## src/rtl/signed_calc_pkg.sv

```systemverilog
// Shared constants and FSM encoding for the signed 6X - 11Y calculator slice.
package signed_calc_pkg;

   localparam int unsigned AS_W     = 5;
   localparam int unsigned FS_W     = 9;
   localparam int unsigned CALC_MAX = 15;
   localparam int unsigned CNT_W    = 4;

   typedef enum logic [1:0] {
      IDLE = 2'd0,
      CALC = 2'd1,
      RESP = 2'd2
   } state_t;

endpackage

```

## src/rtl/signed_calc_v.sv

```systemverilog
// Combinational 6X - 11Y datapath; result is 9-bit two's complement, wrapping modulo 512.
module signed_calc_v
   import signed_calc_pkg::*;
(
   input  logic [AS_W-1:0] i_as,
   input  logic [AS_W-1:0] i_bs,
   output logic [FS_W-1:0] o_fs
);

   logic [FS_W-1:0] xs;
   logic [FS_W-1:0] ys;
   logic [FS_W-1:0] p;
   logic [FS_W-1:0] q;
   logic            c;

   assign xs = {{(FS_W-AS_W){i_as[AS_W-1]}}, i_as};
   assign ys = {{(FS_W-AS_W){i_bs[AS_W-1]}}, i_bs};
   assign p  = (xs << 2) + (xs << 1);
   assign q  = (ys << 3) + (ys << 1) + ys;

   // p - q as a ripple chain: p + ~q with carry-in 1
   always_comb begin
      c    = 1'b1;
      o_fs = '0;
      for (int unsigned i = 0; i < FS_W; i++) begin
         o_fs[i] = p[i] ^ ~q[i] ^ c;
         c       = (p[i] & ~q[i]) | (c & (p[i] ^ ~q[i]));
      end
   end

endmodule

```

## src/rtl/signed_calc_arb_v.sv

```systemverilog
// Two-requester round-robin front end sharing one signed_calc_v datapath.
module signed_calc_arb_v
   import signed_calc_pkg::*;
#(
   parameter int unsigned CALC_CYCLES = 2
)(
   input  logic            i_clk,
   input  logic            i_rst,
   input  logic            i_req0_vld,
   input  logic [AS_W-1:0] i_req0_as,
   input  logic [AS_W-1:0] i_req0_bs,
   output logic            o_req0_rdy,
   input  logic            i_req1_vld,
   input  logic [AS_W-1:0] i_req1_as,
   input  logic [AS_W-1:0] i_req1_bs,
   output logic            o_req1_rdy,
   output logic            o_rsp_vld,
   output logic            o_rsp_id,
   output logic [FS_W-1:0] o_rsp_fs,
   input  logic            i_rsp_rdy,
   output logic            o_busy
);

   localparam logic [CNT_W-1:0] CNT_LOAD = CNT_W'(CALC_CYCLES - 1);

   state_t           state;
   state_t           state_nxt;
   logic             prio;
   logic             gnt_id;
   logic             hs;
   logic             id_q;
   logic [CNT_W-1:0] cnt;
   logic [AS_W-1:0]  op_as;
   logic [AS_W-1:0]  op_bs;
   logic [FS_W-1:0]  calc_fs;
   logic [FS_W-1:0]  rsp_fs_q;
   logic             rsp_id_q;

   signed_calc_v u_calc (
      .i_as (op_as),
      .i_bs (op_bs),
      .o_fs (calc_fs)
   );

   always_comb begin
      state_nxt  = state;
      gnt_id     = (i_req0_vld && i_req1_vld) ? prio : i_req1_vld;
      o_req0_rdy = 1'b0;
      o_req1_rdy = 1'b0;
      case (state)
         IDLE: begin
            o_req0_rdy = i_req0_vld && !gnt_id;
            o_req1_rdy = i_req1_vld && gnt_id;
            if (o_req0_rdy || o_req1_rdy) state_nxt = CALC;
         end
         CALC: if (cnt == '0) state_nxt = RESP;
         RESP: if (i_rsp_rdy) state_nxt = IDLE;
         default: state_nxt = IDLE;
      endcase
      hs = o_req0_rdy || o_req1_rdy;
   end

   always_ff @(posedge i_clk or posedge i_rst) begin
      if (i_rst) begin
         state    <= IDLE;
         prio     <= 1'b0;
         cnt      <= '0;
         id_q     <= 1'b0;
         op_as    <= '0;
         op_bs    <= '0;
         rsp_fs_q <= '0;
         rsp_id_q <= 1'b0;
      end else begin
         state <= state_nxt;
         if (hs) begin
            op_as <= gnt_id ? i_req1_as : i_req0_as;
            op_bs <= gnt_id ? i_req1_bs : i_req0_bs;
            id_q  <= gnt_id;
            cnt   <= CNT_LOAD;
         end
         if (state == CALC) begin
            if (cnt != '0) begin
               cnt <= cnt - 1'b1;
            end else begin
               rsp_fs_q <= calc_fs;
               rsp_id_q <= id_q;
            end
         end
         // pointer moves only once a response has been consumed
         if (state == RESP && i_rsp_rdy) prio <= ~rsp_id_q;
      end
   end

   assign o_rsp_vld = (state == RESP);
   assign o_rsp_id  = rsp_id_q;
   assign o_rsp_fs  = rsp_fs_q;
   assign o_busy    = (state != IDLE);

endmodule

```

## config.mk

```make
export PLATFORM = asap7
export DESIGN_NAME = signed_calc_arb_v
export DESIGN_NICKNAME = d
export VERILOG_FILES = /design/src/rtl/signed_calc_pkg.sv /design/src/rtl/signed_calc_v.sv /design/src/rtl/signed_calc_arb_v.sv
export SDC_FILE = /design/constraint.sdc
export NUM_CORES = 1
export LEC_CHECK = 0
export ABC_CLOCK_PERIOD_IN_PS = 1740
export BUFFER_PORTS_ARGS = -buffer_cell BUFx2_ASAP7_75t_R
export CAP_MARGIN = 30
export CORE_MARGIN = 1
export CORE_UTILIZATION = 55
export CORNER = TC
export CTS_CLUSTER_SIZE = 20
export DETAILED_ROUTE_END_ITERATION = 12
export MAX_ROUTING_LAYER = M5
export PLACE_DENSITY = 0.82
export SETUP_SLACK_MARGIN = 2.0
export SYNTH_ARGS = -nofsm -noshare
export SYNTH_HDL_FRONTEND = slang
export SYNTH_HIERARCHICAL = 1
export SYNTH_MINIMUM_KEEP_SIZE = 0
export SYNTH_SLANG_ARGS = --single-unit
```

## constraint.sdc

```tcl
# times in ps, capacitances in fF
create_clock -name i_clk -period 1740 [get_ports i_clk]
set_input_delay 261 -clock i_clk [delete_from_list [all_inputs] [get_ports i_clk]]
set_output_delay 261 -clock i_clk [all_outputs]
set_load 0.5 [all_outputs]
```

Yosys cells after proc, flatten, opt, wreduce, memory -nomap -nowiden
Cells that the tools add are included.
{"block": "classes", "n_addsub": 4, "n_eq_ne": 5, "n_mux": 12, "bitwise_logic": 52, "reduce_logical": 13}
{"op": "$xor A1 B1 Y1", "count": 17}
{"op": "$and A1 B1 Y1", "count": 15}
{"op": "$mux W4", "count": 3}
{"op": "$not A1 Y1", "count": 12}
{"op": "$mux W5", "count": 2}
{"op": "$add A8 B6 Y9", "count": 1}
{"op": "$add A9 B9 Y9", "count": 1}
{"op": "$add A7 B6 Y8", "count": 1}
{"op": "$or A1 B1 Y1", "count": 8}
{"op": "$mux W2", "count": 3}
{"op": "$pmux W2 S3", "count": 1}
{"op": "$logic_and A1 B1 Y1", "count": 4}
{"op": "$logic_not A4 Y1", "count": 1}
{"op": "$ne A2 B2 Y1 const B", "count": 2}
{"op": "$reduce_bool A4 Y1", "count": 1}
{"op": "$sub A4 B1 Y4 const B", "count": 1}
{"op": "$mux W1", "count": 3}
{"op": "$reduce_and A3 Y1", "count": 1}
{"op": "$eq A2 B1 Y1 const B", "count": 1}
{"op": "$eq A2 B2 Y1 const B", "count": 1}
{"op": "$logic_not A2 Y1", "count": 1}
{"op": "$logic_or A1 B1 Y1", "count": 2}
{"op": "$ne A2 B1 Y1 const B", "count": 1}
{"op": "$reduce_and A2 Y1", "count": 1}
{"op": "2 further kinds", "count": 2}
{"block": "word_totals", "ff_bits": 28, "input_bits": 25, "out_inout_bits": 14, "elab_cells": 94}

Depth between registers and ports, before layout
Gate-level depths: netlist (run 1).
{"block": "logic_depth", "ltp_word": 20, "depth_mapped": 17, "ltp_nobuf": 17}

By module
The synthesis (run 1) kept the hierarchy.
{"mod": "signed_calc_arb_v", "instances": 1, "cells_per_inst": 172, "area_each_um2": 23.313, "seq_area_each_um2": 10.614}
{"mod": "signed_calc_v", "instances": 1, "cells_per_inst": 54, "area_each_um2": 6.109, "seq_area_each_um2": 0.000}

Worst setup path after synthesis (run 1)
No wires, ideal clock.
{"block": "synth_timing", "kind": "input port to output port", "startpoint": "input i_req1_vld", "endpoint": "output o_req0_rdy", "arrival_time_ps": 352.6, "required_ps": 1479.0, "path_slack_ps": 1126.4, "stages": 4, "path_buffers": 2, "cell_sequence": "BUFx3 > BUFx2 > NAND2x1 > AND2x2"}
{"block": "synth_between", "elab_chain_cells": 5}
{"element": "from (decl)", "line_no": "signed_calc_arb_v.sv:13", "text": "input logic i_req1_vld,"}
{"element": "$logic_and A1 B1 Y1", "line_no": "signed_calc_arb_v.sv:47", "text": "gnt_id = (i_req0_vld && i_req1_vld) ? prio : i_req1_vld;"}
{"element": "$mux W1 *", "line_no": "signed_calc_arb_v.sv:47"}
{"element": "$logic_not A1 Y1 *", "line_no": "signed_calc_arb_v.sv:52", "text": "o_req0_rdy = i_req0_vld && !gnt_id;"}
{"element": "$logic_and A1 B1 Y1 *", "line_no": "signed_calc_arb_v.sv:52"}
{"element": "$mux W1 *", "line_no": "signed_calc_arb_v.sv:50", "text": "case (state)"}
{"element": "to (decl)", "line_no": "signed_calc_arb_v.sv:12", "text": "output logic o_req0_rdy,"}
Every way passes the cells marked *; elsewhere a longest branch is shown, timed or not.

Worst setup path after layout (run 1)
{"block": "layout_timing", "startpoint": "input i_req0_vld", "endpoint": "output o_req0_rdy"}
{"block": "layout_between", "elab_chain_cells": 5}
{"element": "from (decl)", "line_no": "signed_calc_arb_v.sv:9", "text": "input logic i_req0_vld,"}
{"element": "$logic_and A1 B1 Y1", "line_no": "signed_calc_arb_v.sv:47"}
{"element": "$mux W1", "line_no": "signed_calc_arb_v.sv:47"}
{"element": "$logic_not A1 Y1", "line_no": "signed_calc_arb_v.sv:52"}
{"element": "$logic_and A1 B1 Y1 *", "line_no": "signed_calc_arb_v.sv:52"}
{"element": "$mux W1 *", "line_no": "signed_calc_arb_v.sv:50"}
Marks and branches as above.

==> metrics.md, run 1 <==
| Metric | Value |
|---|---|
| Port bufs | `38` |
| R2R depth | `14` |
| Final setup vio count | `0` |
| Required time worst endpoint | `1479 ps` |
| Non-filler cells, final | `334` |
| Syn Area/Cell | `0.130 um2` |
| Row count | `26` |
| M3 routed WL | `236 um` |
| Number of remaining DRC errors | `0` |
| Ant diodes | `0` |
| Sequential area share after synthesis | `0.361` |
| Post-Syn Instances | `226` |
| Root Driver | `BUFx2` |
| Worst Path Buf+Inv | `2` |
| Library cells used by synthesis | `30` |
| Die Span X | `9.31 um` |
| 1st-pass router iterations | `2` |
| Share of cells above drive strength 1 | `0.330` |
| Worst-margin pin slew | `233 ps` |
| CTS Buf Count | `3` |
| Number of synthesized register bits | `28` |
| Via-to-Cell Ratio | `5.99` |
| Fmax | `1.52 GHz` |
| Crit start category | `input pin` |
| Die H | `9.31 um` |
| Tmin final | `656 ps` |
| WL per Instance | `1.41 um` |
| Post-CTS setup buffers | `0` |
| GRT Total Usage | `0.0919` |
| Total Die Area | `86.8 um2` |
| Fin nets | `319` |
| Yosys warning count | `33` |
| Dpl hpwl | `385 um` |
| Crit path largest cell delay | `44 ps` |
| Worst Setup End Kind | `output pin` |
| H-tree level count | `1` |
| Remaining global-route overflow | `0` |
| RSZ-0062 raised after global routing | `no` |
| Hold path endpoint | `op_bs[4]` |
| CTS clk-pin slew, worst paths | `47 ps` |
| Clock tree from TritonCTS | `done` |
| Starting Density | `0.579` |
| Arr. time, crit path | `395 ps` |
| R2r endpoint | `o_rsp_fs[8]` |
| Status | `finished clean` |
| Hold slack | `55.2 ps` |
| Core Region | `50.8 um2` |
| Wl on M2 | `184 um` |
| Worst path cell trace | `BUFx2, NAND2x1, NAND2x1, AND2x2, BUFx2` |
| Hold Path Stages | `1` |
| Post-cts sizing count | `0` |
| Pin count of the biggest net entering global routing | `29` |
| Routed WL | `471 um` |
| Max transition margin | `0.271` |
| Final Cycle Share | `0.377` |
| Worst min path class | `flop to flop` |
| RR Startpoint | `op_bs[2]` |
| Iteration-0 DRC count of the detailed router | `67` |
| Vias after detailed routing | `1999` |
| Max Cap Viol | `0` |
| Worst reg-to-reg setup slack | `1137 ps` |
| Family with the most delay on the worst path | `simple AND/OR/NAND/NOR gates` |
| Synthesized cell area | `29.4 um2` |
| Vias in the first global route | `1902` |
| DRT antenna net count | `0` |
| CP max FO | `12` |
| Clock Latency Late Sink | `53 ps` |
| DR WL M4 | `33 um` |
| WS Path Type | `input pin to output pin` |
| Setup TNS | `0 ps` |
| Clk buf depth | `2` |
| Synth-to-Final Area Change | `15.7%` |
| Final core utilization | `0.670` |
| GP Congestion | `0.531` |
| I/O Pins | `39` |
| CP max-delay cell | `NAND2x1` |
| Cell Count Post-Placement | `330` |
| Global-route wire length before repair | `813 um` |
| Slew Limit Fails | `0` |
| Final Skew | `5.59 ps` |
| Worst hold path startpoint | `op_bs[4]` |
| Clock sink count | `28` |
| Hold buffer count at cts | `0` |
| Final Hold Fails | `0` |
[cell usage after synthesis, drive strengths merged]
cell,n,share of area
FA,11,0.076
OR3,5,0.015
OR2,4,0.012
NAND2,14,0.042
AND3,3,0.0089
AND2,8,0.024
AND5,1,0.0099
AO32,1,0.0040
OR5,11,0.044
OAI22,1,0.0050
INV,56,0.086
AOI21,1,0.0040
OA21,24,0.083
AO21,15,0.045
AOI22,11,0.055
XOR2,3,0.017
AOI211,1,0.0059
BUF,13,0.039
XNOR2,6,0.033
AND4,2,0.0069
OA211,3,0.012
DFFASRHQN,28,0.36
OAI21,3,0.012
TIEHI,1,0.0015
[per-layer routing]
layer  GRT usage  vias to the layer above  part of all wire
M3         0.142                      105              0.50
M5        0.0245                        0             0.034
M6             -                        0                 0
M7             -                        -                 0
M1             -                      792                 -
M2         0.166                     1085              0.39
M4        0.0117                       17             0.070
[placed cells by master (no fill, tap or decap), types with 2 or more instances in the layout]
| cell type | instances |
|---|---|
| OR2x2 | 4 |
| OA211x2 | 3 |
| OA21x2 | 24 |
| INVx1 | 52 |
| BUFx2 | 41 |
| DFFASRHQNx1 | 28 |
| OAI21x1 | 3 |
| AND3x1 | 3 |
| TIEHIx1 | 28 |
| OR5x1 | 11 |
| OR3x1 | 5 |
| FAx1 | 11 |
| AND2x2 | 8 |
| INVx3 | 2 |
| XNOR2x2 | 5 |
| INVx2 | 3 |
| AND4x1 | 2 |
| XOR2x2 | 2 |
| NAND2x1 | 14 |
| AOI22x1 | 11 |
| AO21x1 | 15 |
[kinds of logic after synthesis]
family	count (synthesis)	synth area share
other	1	0.00149
AOI/OAI and AO/OA	60	0.225
and+or+nand+nor	48	0.162
buffers and inverters	69	0.125
adders and majority gates	11	0.0763
DFF	28	0.361
xor gates and xnor gates	9	0.0500
[worst max path at each step]
| stage | from | cells after the start | slack [ps] | endpoint |
|---|---|---|---|---|
| 6_report | i_req0_vld | 5 | 1084 | o_req0_rdy |
| 5_1_grt | i_req0_vld | 5 | 1078 | o_req0_rdy |
| 4_1_cts | i_req0_vld | 5 | 1083 | o_req0_rdy |
| 3_5_place_dp | i_req0_vld | 5 | 1083 | o_req0_rdy |
| 3_3_place_gp | i_req0_vld | 5 | 1085 | o_req0_rdy |
| 2_1_floorplan | i_req1_vld | 4 | 1126 | o_req0_rdy |
[stage by stage]
step,setup slack (ps),area [um2]
after global routing,1078,34.0
after detailed placement,1083,33.7
after floorplan,1126,30.6
final,1084,34.0
after CTS,1083,34.0
after global placement,1085,33.7
[registers in the layout, indices dropped and copies added (netlist names)]
name and count:
op_as 5, o_rsp_fs 9, o_rsp_id 1, op_bs 5, state 2, cnt 4
id_q 1, prio 1
[area by class of cell]
cell class / count / area, um2
Fill cell: 287 / 16.8
Multi-Input combinational cell: 128 / 15.1
Sequential cell: 28 / 10.6
Timing Repair Buffer: 38 / 2.77
Inverter: 56 / 2.52
Tap cell: 52 / 1.52
Tie cell: 28 / 1.22
Clock buffer: 3 / 0.219
Clock inverter: 1 / 0.0729
Power of run 1 is not shown: default switching activity piles up to over one toggle a cycle in this logic, so the estimate is an artifact.
==> run 2: changes to the inputs <==
--- a/config.mk
+++ b/config.mk
@@ -5,16 +5,17 @@
 export SDC_FILE = /design/constraint.sdc
 export NUM_CORES = 1
 export LEC_CHECK = 0
-export ABC_CLOCK_PERIOD_IN_PS = 1740
+export ABC_AREA = 1
+export ABC_CLOCK_PERIOD_IN_PS = 590
 export BUFFER_PORTS_ARGS = -buffer_cell BUFx2_ASAP7_75t_R
 export CAP_MARGIN = 30
 export CORE_MARGIN = 1
-export CORE_UTILIZATION = 55
+export CORE_UTILIZATION = 51
 export CORNER = TC
 export CTS_CLUSTER_SIZE = 20
 export DETAILED_ROUTE_END_ITERATION = 12
 export MAX_ROUTING_LAYER = M5
-export PLACE_DENSITY = 0.82
+export PLACE_DENSITY = 0.81
 export SETUP_SLACK_MARGIN = 2.0
 export SYNTH_ARGS = -nofsm -noshare
 export SYNTH_HDL_FRONTEND = slang
==> constraint.sdc (replaced) <==
# times in ps, capacitances in fF
create_clock -name i_clk -period 590 [get_ports i_clk]
set_input_delay 88.5 -clock i_clk [delete_from_list [all_inputs] [get_ports i_clk]]
set_output_delay 88.5 -clock i_clk [all_outputs]
set_load 0.5 [all_outputs]
==> run 2 against run 1 <==
Clock skew up 0.60 ps; final cell count up 3.9%; setup slack worse by 1100 ps; first-iteration DRC count shrank 40%; hold slack lost 7.9 ps; final area increased by 1.6%; critical path depth grew 10; wire length decreased by 8.1%; global-route usage is 0.86 points lower; utilization down 4.3 points; flip-flop and latch count unchanged; area after synthesis is 0.65% higher; highest routed layer unchanged.
==> metrics.md, run 2 <==
| Metric | Value |
|---|---|
| Die Span X | `9.62 um (+3.3%)` |
| CTS Buf Count | `3 (unchanged)` |
| Count leader, synth | `INVx1` |
| CTS clk-pin slew, worst paths | `49 ps (+2 ps)` |
| GRT Total Usage | `0.0833 (-0.00856)` |
| Clock tree from TritonCTS | `done` |
| Synth top area share | `0.358 (-0.00231)` |
| Sequential area share after synthesis | `0.358 (-0.00231)` |
| Max Cap Viol | `0 (unchanged)` |
| Final core utilization | `0.627 (-0.0427)` |
| Arr. time, crit path | `600 ps (+204 ps)` |
| Final Skew | `6.19 ps (+0.604 ps)` |
| Setup TNS | `0 ps (unchanged)` |
| Final Cycle Share | `0.952` |
| Crit start category | `flop` |
| Core Region | `55.1 um2 (+8.5%)` |
| Root Driver | `BUFx2` |
| Number of remaining DRC errors | `0 (unchanged)` |
| WL per Instance | `1.25 um (-12%)` |
| Synth-to-Final Area Change | `16.7%` |
| Post-cts sizing count | `0 (unchanged)` |
| Top cells by area, synth | `DFFASRHQNx1 36%, NAND2x1 12%, OAI21x1 11%, INVx1 8.0%, FAx1 7.6%` |
| Share of cells above drive strength 1 | `0.215 (-0.115)` |
| Clock Latency Late Sink | `53 ps (about the same)` |
| Final setup vio count | `0 (unchanged)` |
| Routed WL | `433 um (-8.1%)` |
| Fillers | `309 (+7.7%)` |
| Main synth FF type | `DFFASRHQNx1` |
| Max transition margin | `0.271 (-0.000779)` |
| Status | `finished clean` |
| DR WL M4 | `36 um (+9.1%)` |
| Ant diodes | `0 (unchanged)` |
| WS Path Type | `flop to flop` |
| Yosys warning count | `33 (unchanged)` |
| Worst hold path startpoint | `i_req0_as[3]` |
| DRT antenna net count | `0 (unchanged)` |
| Crit. Startpoint | `op_bs[2]` |
| Fin nets | `330 (+3.4%)` |
| Row count | `27 (+3.8%)` |
| Dominant cell type by area after synthesis | `DFFASRHQNx1` |
| Commonest non-fill, non-tap cell in the layout | `INVx1` |
| Pin count of the biggest net entering global routing | `29 (unchanged)` |
| Vias in the first global route | `1884 (-0.95%)` |
| Dpl hpwl | `353 um (-8.1%)` |
| I/O Pins | `39 (unchanged)` |
| Worst min path class | `input pin to flop` |
| Clock sink count | `28 (unchanged)` |
| Cell Count Post-Placement | `343 (+3.9%)` |
| Tmin final | `562 ps` |
| Post-Syn Instances | `233 (+3.1%)` |
| Slew Limit Fails | `0 (unchanged)` |
| Iteration-0 DRC count of the detailed router | `40 (-40%)` |
| Synthesized cell area | `29.6 um2 (+0.65%)` |
| Die H | `9.62 um (+3.3%)` |
| Remaining global-route overflow | `0 (unchanged)` |
| Post-synth ARST share | `1.00 (unchanged)` |
| Via-to-Cell Ratio | `5.47 (-8.6%)` |
| Required time worst endpoint | `628 ps (-851 ps)` |
| H-tree level count | `1 (unchanged)` |
| M3 routed WL | `210 um (-11%)` |
| Number of synthesized register bits | `28 (unchanged)` |
| Final Hold Fails | `0 (unchanged)` |
| Vias after detailed routing | `1898 (-5.1%)` |
| Hold buffer count at cts | `0 (unchanged)` |
| Max reg flops | `9 (unchanged)` |
| Most frequent cells in the layout | `54 x INVx1, 42 x NAND2x1, 41 x BUFx2` |
| RR Startpoint | `op_bs[2]` |
| CP max FO | `5 (-7)` |
| Port bufs | `38 (unchanged)` |
| Post-CTS setup buffers | `0 (unchanged)` |
| Hold slack | `47.3 ps (-7.88 ps)` |
| Global-route wire length before repair | `764 um (-6.0%)` |
| Syn Area/Cell | `0.127 um2 (-2.4%)` |
| GP Congestion | `0.546 (+2.9%)` |
| Worst-margin pin slew | `233 ps (+0.249 ps)` |
| Worst Setup End Kind | `flop` |
| Starting Density | `0.537 (-0.0419)` |
| RSZ-0062 raised after global routing | `no` |
| Library cells used by synthesis | `26 (-13%)` |
| Non-filler cells, final | `347 (+3.9%)` |
| 1st-pass router iterations | `4 (+2)` |
| Top post-synthesis cells by count | `54 x INVx1, 42 x NAND2x1, 28 x DFFASRHQNx1` |
| Clk buf depth | `2 (unchanged)` |
| Wl on M2 | `169 um (-8.2%)` |
| Fmax | `1.78 GHz` |
| Total Die Area | `92.5 um2 (+6.7%)` |
run 2: final timing paths:
| check | slack (ps) | cells past startpoint | end |
|---|---|---|---|
| worst max-delay path | 28 | 15 | o_rsp_fs[8] |
| worst min-delay path | 47 | 3 | op_as[3] |
| worst min register to register | 56 | 1 | id_q |
| min in group asynchronous | 87 | 2 | cnt[3] |
| worst max register to register | 28 | 15 | o_rsp_fs[8] |
| max in group asynchronous | 463 | 2 | op_bs[1] |
run 2: layer usage:
layer | vias to the layer above | global-route usage | share of wire
M1 | 757 | - | -
M2 | 1022 | 0.150 | 0.39
M3 | 100 | 0.127 | 0.48
M4 | 19 | 0.0123 | 0.083
M5 | 0 | 0.0229 | 0.039
M6 | 0 | - | 0
M7 | - | - | 0
run 2: cell families after synthesis:
kind of cell	share of synthesized area
flops	0.358
compound gates	0.193
fa+ha+maj	0.0758
other cells	0.00148
buf+inv	0.117
simple gates	0.194
xor+xnor	0.0611
run 2: critical path, cell delays in order (launching register included):
cell	delay, ps
DFFASRHQNx1	63
INVx1	29
FAx1	71
INVx1	21
AND3x1	30
AOI21x1	14
FAx1	32
FAx1	76
FAx1	48
FAx1	26
INVx1	22
FAx1	25
XOR2x2	33
XOR2x2	33
NAND2x1	10
NAND2x1	13
run 2: metrics by stage:
| stage | setup WS (ps) | area [um2] |
|---|---|---|
| global placement | 49.0 | 34.3 |
| detailed placement | 32.3 | 34.3 |
| CTS | 26.6 | 34.6 |
| global route | 4.73 | 34.6 |
| finish | 28.0 | 34.6 |
| floorplan | 62.0 | 30.8 |
run 2: cell type report:
class | instances | area, um2 | share of cell area
inverters | 55 | 2.43 | 0.0704
multi-input cells | 138 | 15.5 | 0.448
clock buffers | 3 | 0.219 | 0.00633
clock inverters | 1 | 0.0729 | 0.00211
tie cells | 28 | 1.22 | 0.0354
repair buffers | 40 | 2.95 | 0.0852
well taps | 54 | 1.57 | 0.0456
flip-flops and latches | 28 | 10.6 | 0.307
Power of run 2 is left out for the same reason.
==> run 3: changes to the inputs <==
--- a/config.mk
+++ b/config.mk
@@ -7,15 +7,15 @@
 export LEC_CHECK = 0
 export ABC_AREA = 1
 export ABC_CLOCK_PERIOD_IN_PS = 590
-export BUFFER_PORTS_ARGS = -buffer_cell BUFx2_ASAP7_75t_R
 export CAP_MARGIN = 30
 export CORE_MARGIN = 1
-export CORE_UTILIZATION = 51
+export CORE_UTILIZATION = 55
 export CORNER = TC
 export CTS_CLUSTER_SIZE = 20
 export DETAILED_ROUTE_END_ITERATION = 12
+export DONT_BUFFER_PORTS = 1
 export MAX_ROUTING_LAYER = M5
-export PLACE_DENSITY = 0.81
+export PLACE_DENSITY = 0.79
 export SETUP_SLACK_MARGIN = 2.0
 export SYNTH_ARGS = -nofsm -noshare
 export SYNTH_HDL_FRONTEND = slang
==> run 3 against run 2 <==
Count of clock-buffer cells in the layout rose by 1; first-iteration DRC count fell by 40%; non-clock buffer count fell by 38; final area fell by 7.9%; highest routed layer unchanged.
==> metrics.md, run 3 (synthesis gave the netlist of run 2 again) <==
| Metric | Value |
|---|---|
| Worst min path class | `input pin to flop` |
| Via-to-Cell Ratio | `5.64 (+3.0%)` |
| Port bufs | `0 (-100%)` |
| Max transition margin | `0.246 (-0.0246)` |
| 1st-pass router iterations | `4 (unchanged)` |
| Tmin final | `555 ps (-7.29 ps)` |
| WS Path Type | `flop to flop` |
| Required time worst endpoint | `627 ps (about the same)` |
| Clock tree from TritonCTS | `done` |
| Starting Density | `0.579 (+0.0413)` |
| Wl on M2 | `169 um (unchanged)` |
| Vias after detailed routing | `1730 (-8.9%)` |
| Die H | `9.34 um (-2.9%)` |
| Setup TNS | `0 ps (unchanged)` |
| Slew Limit Fails | `0 (unchanged)` |
| DR WL M4 | `28 um (-22%)` |
| Arr. time, crit path | `592 ps (-8 ps)` |
| Most frequent cells in the layout | `54 x INVx1, 42 x NAND2x1, 28 x DFFASRHQNx1, 28 x TIEHIx1, 27 x OAI21x1` |
| M4 Usage GRT | `0.00891 (-0.00341)` |
| Final Skew | `5.68 ps (-0.505 ps)` |
| Share of cells above drive strength 1 | `0.0980 (-0.117)` |
| Worst-margin pin slew | `241 ps (+7.87 ps)` |
| Number of remaining DRC errors | `0 (unchanged)` |
| Commonest non-fill, non-tap cell in the layout | `INVx1` |
| GRT Total Usage | `0.0804 (-0.00289)` |
| Status | `finished clean` |
| Pin count of the biggest net entering global routing | `29 (unchanged)` |
| Clock Latency Late Sink | `52 ps (about the same)` |
| Die Span X | `9.34 um (-2.9%)` |
| Worst Setup End Kind | `flop` |
| Remaining global-route overflow | `0 (unchanged)` |
| Row count | `26 (-3.7%)` |
| Post-cts sizing count | `0 (unchanged)` |
| Clk buf depth | `2 (unchanged)` |
| I/O Pins | `39 (unchanged)` |
| Routed WL | `405 um (-6.5%)` |
| Max reg flops | `9 (unchanged)` |
| Clock sink count | `28 (unchanged)` |
| Final Cycle Share | `0.940 (-0.0124)` |
| Final Hold Fails | `0 (unchanged)` |
| Synth-to-Final Area Change | `7.53%` |
| Max Cap Viol | `0 (unchanged)` |
| Core Region | `51.2 um2 (-7.1%)` |
| GR Util M3 | `0.115 (-0.0123)` |
| Crit start category | `flop` |
| H-tree level count | `1 (unchanged)` |
| Final setup vio count | `0 (unchanged)` |
| M3 routed WL | `188 um (-10%)` |
| RSZ-0062 raised after global routing | `no` |
| Dpl hpwl | `328 um (-7.1%)` |
| Fin nets | `292 (-12%)` |
| Iteration-0 DRC count of the detailed router | `24 (-40%)` |
| Fmax | `1.80 GHz (+1.3%)` |
| Ant diodes | `0 (unchanged)` |
| Global route hottest layer | `M2` |
| CTS clk-pin slew, worst paths | `48 ps (-2 ps)` |
| Vias in the first global route | `1655 (-12%)` |
| M2 usage | `0.155 (+0.00521)` |
| GP Congestion | `0.561 (+2.7%)` |
| CTS Buf Count | `3 (unchanged)` |
| DRT antenna net count | `0 (unchanged)` |
| CP max FO | `5 (unchanged)` |
| Global-route wire length before repair | `711 um (-6.9%)` |
| Root Driver | `BUFx2` |
| WL per Instance | `1.32 um (+5.7%)` |
| Total Die Area | `87.2 um2 (-5.8%)` |
-- run 3: layout make-up --
type | instances | area [um2]
Clock buffer | 4 | 0.394
Fill cell | 311 | 19.3
Inverter | 55 | 2.43
Multi-Input combinational cell | 138 | 15.5
Sequential cell | 28 | 10.6
Tap cell | 52 | 1.52
Tie cell | 28 | 1.22
Timing Repair Buffer | 2 | 0.175
-- run 3: what timing repair did --
item	4_1_cts	5_1_grt
setup buffers	0	0
endpoints found under the setup margin	0	1
hold buffers	0	0
-- run 3: through the flow --
step	hold slack [ps]	util	cells	instance area (um2)	setup WS, ps
floorplan	54.6	-	260	30.8	62.0
global placement	56.4	0.615	303	31.4	49.4
detailed placement	57.3	0.615	303	31.4	31.6
CTS	30.7	0.622	307	31.8	24.8
global route	28.8	0.622	307	31.8	14.7
finish	30.7	0.622	307	31.8	35.3
-- run 3: critical path, stage by stage (launching register included) --
cell and delay (ps):
DFFASRHQNx1 63, INVx1 28, FAx1 65, INVx1 20, AND3x1 31, AOI21x1 14
FAx1 35, FAx1 76, FAx1 45, FAx1 27, INVx1 22, FAx1 25
XOR2x2 33, XOR2x2 33, NAND2x1 10, NAND2x1 13
-- run 3: path summary, 6_finish.rpt --
| check | start | to | slack [ps] | cells after the start |
|---|---|---|---|---|
| min | i_req0_as[2] | op_as[2] | 31 | 2 |
| min in group asynchronous | i_rst | o_rsp_fs[1] | 70 | 1 |
| max reg2reg | op_bs[2] | o_rsp_fs[8] | 35 | 15 |
| min reg2reg | id_q | id_q | 55 | 1 |
| max in group asynchronous | i_rst | op_bs[0] | 474 | 1 |
| max | op_bs[2] | o_rsp_fs[8] | 35 | 15 |
-- run 3: layer usage --
metal	vias to the layer above	part of all wire
M1	680	-
M2	933	0.42
M5	0	0.042
M4	19	0.069
M7	-	0
M3	98	0.46
M6	0	0
Power of run 3 is left out for the same reason.
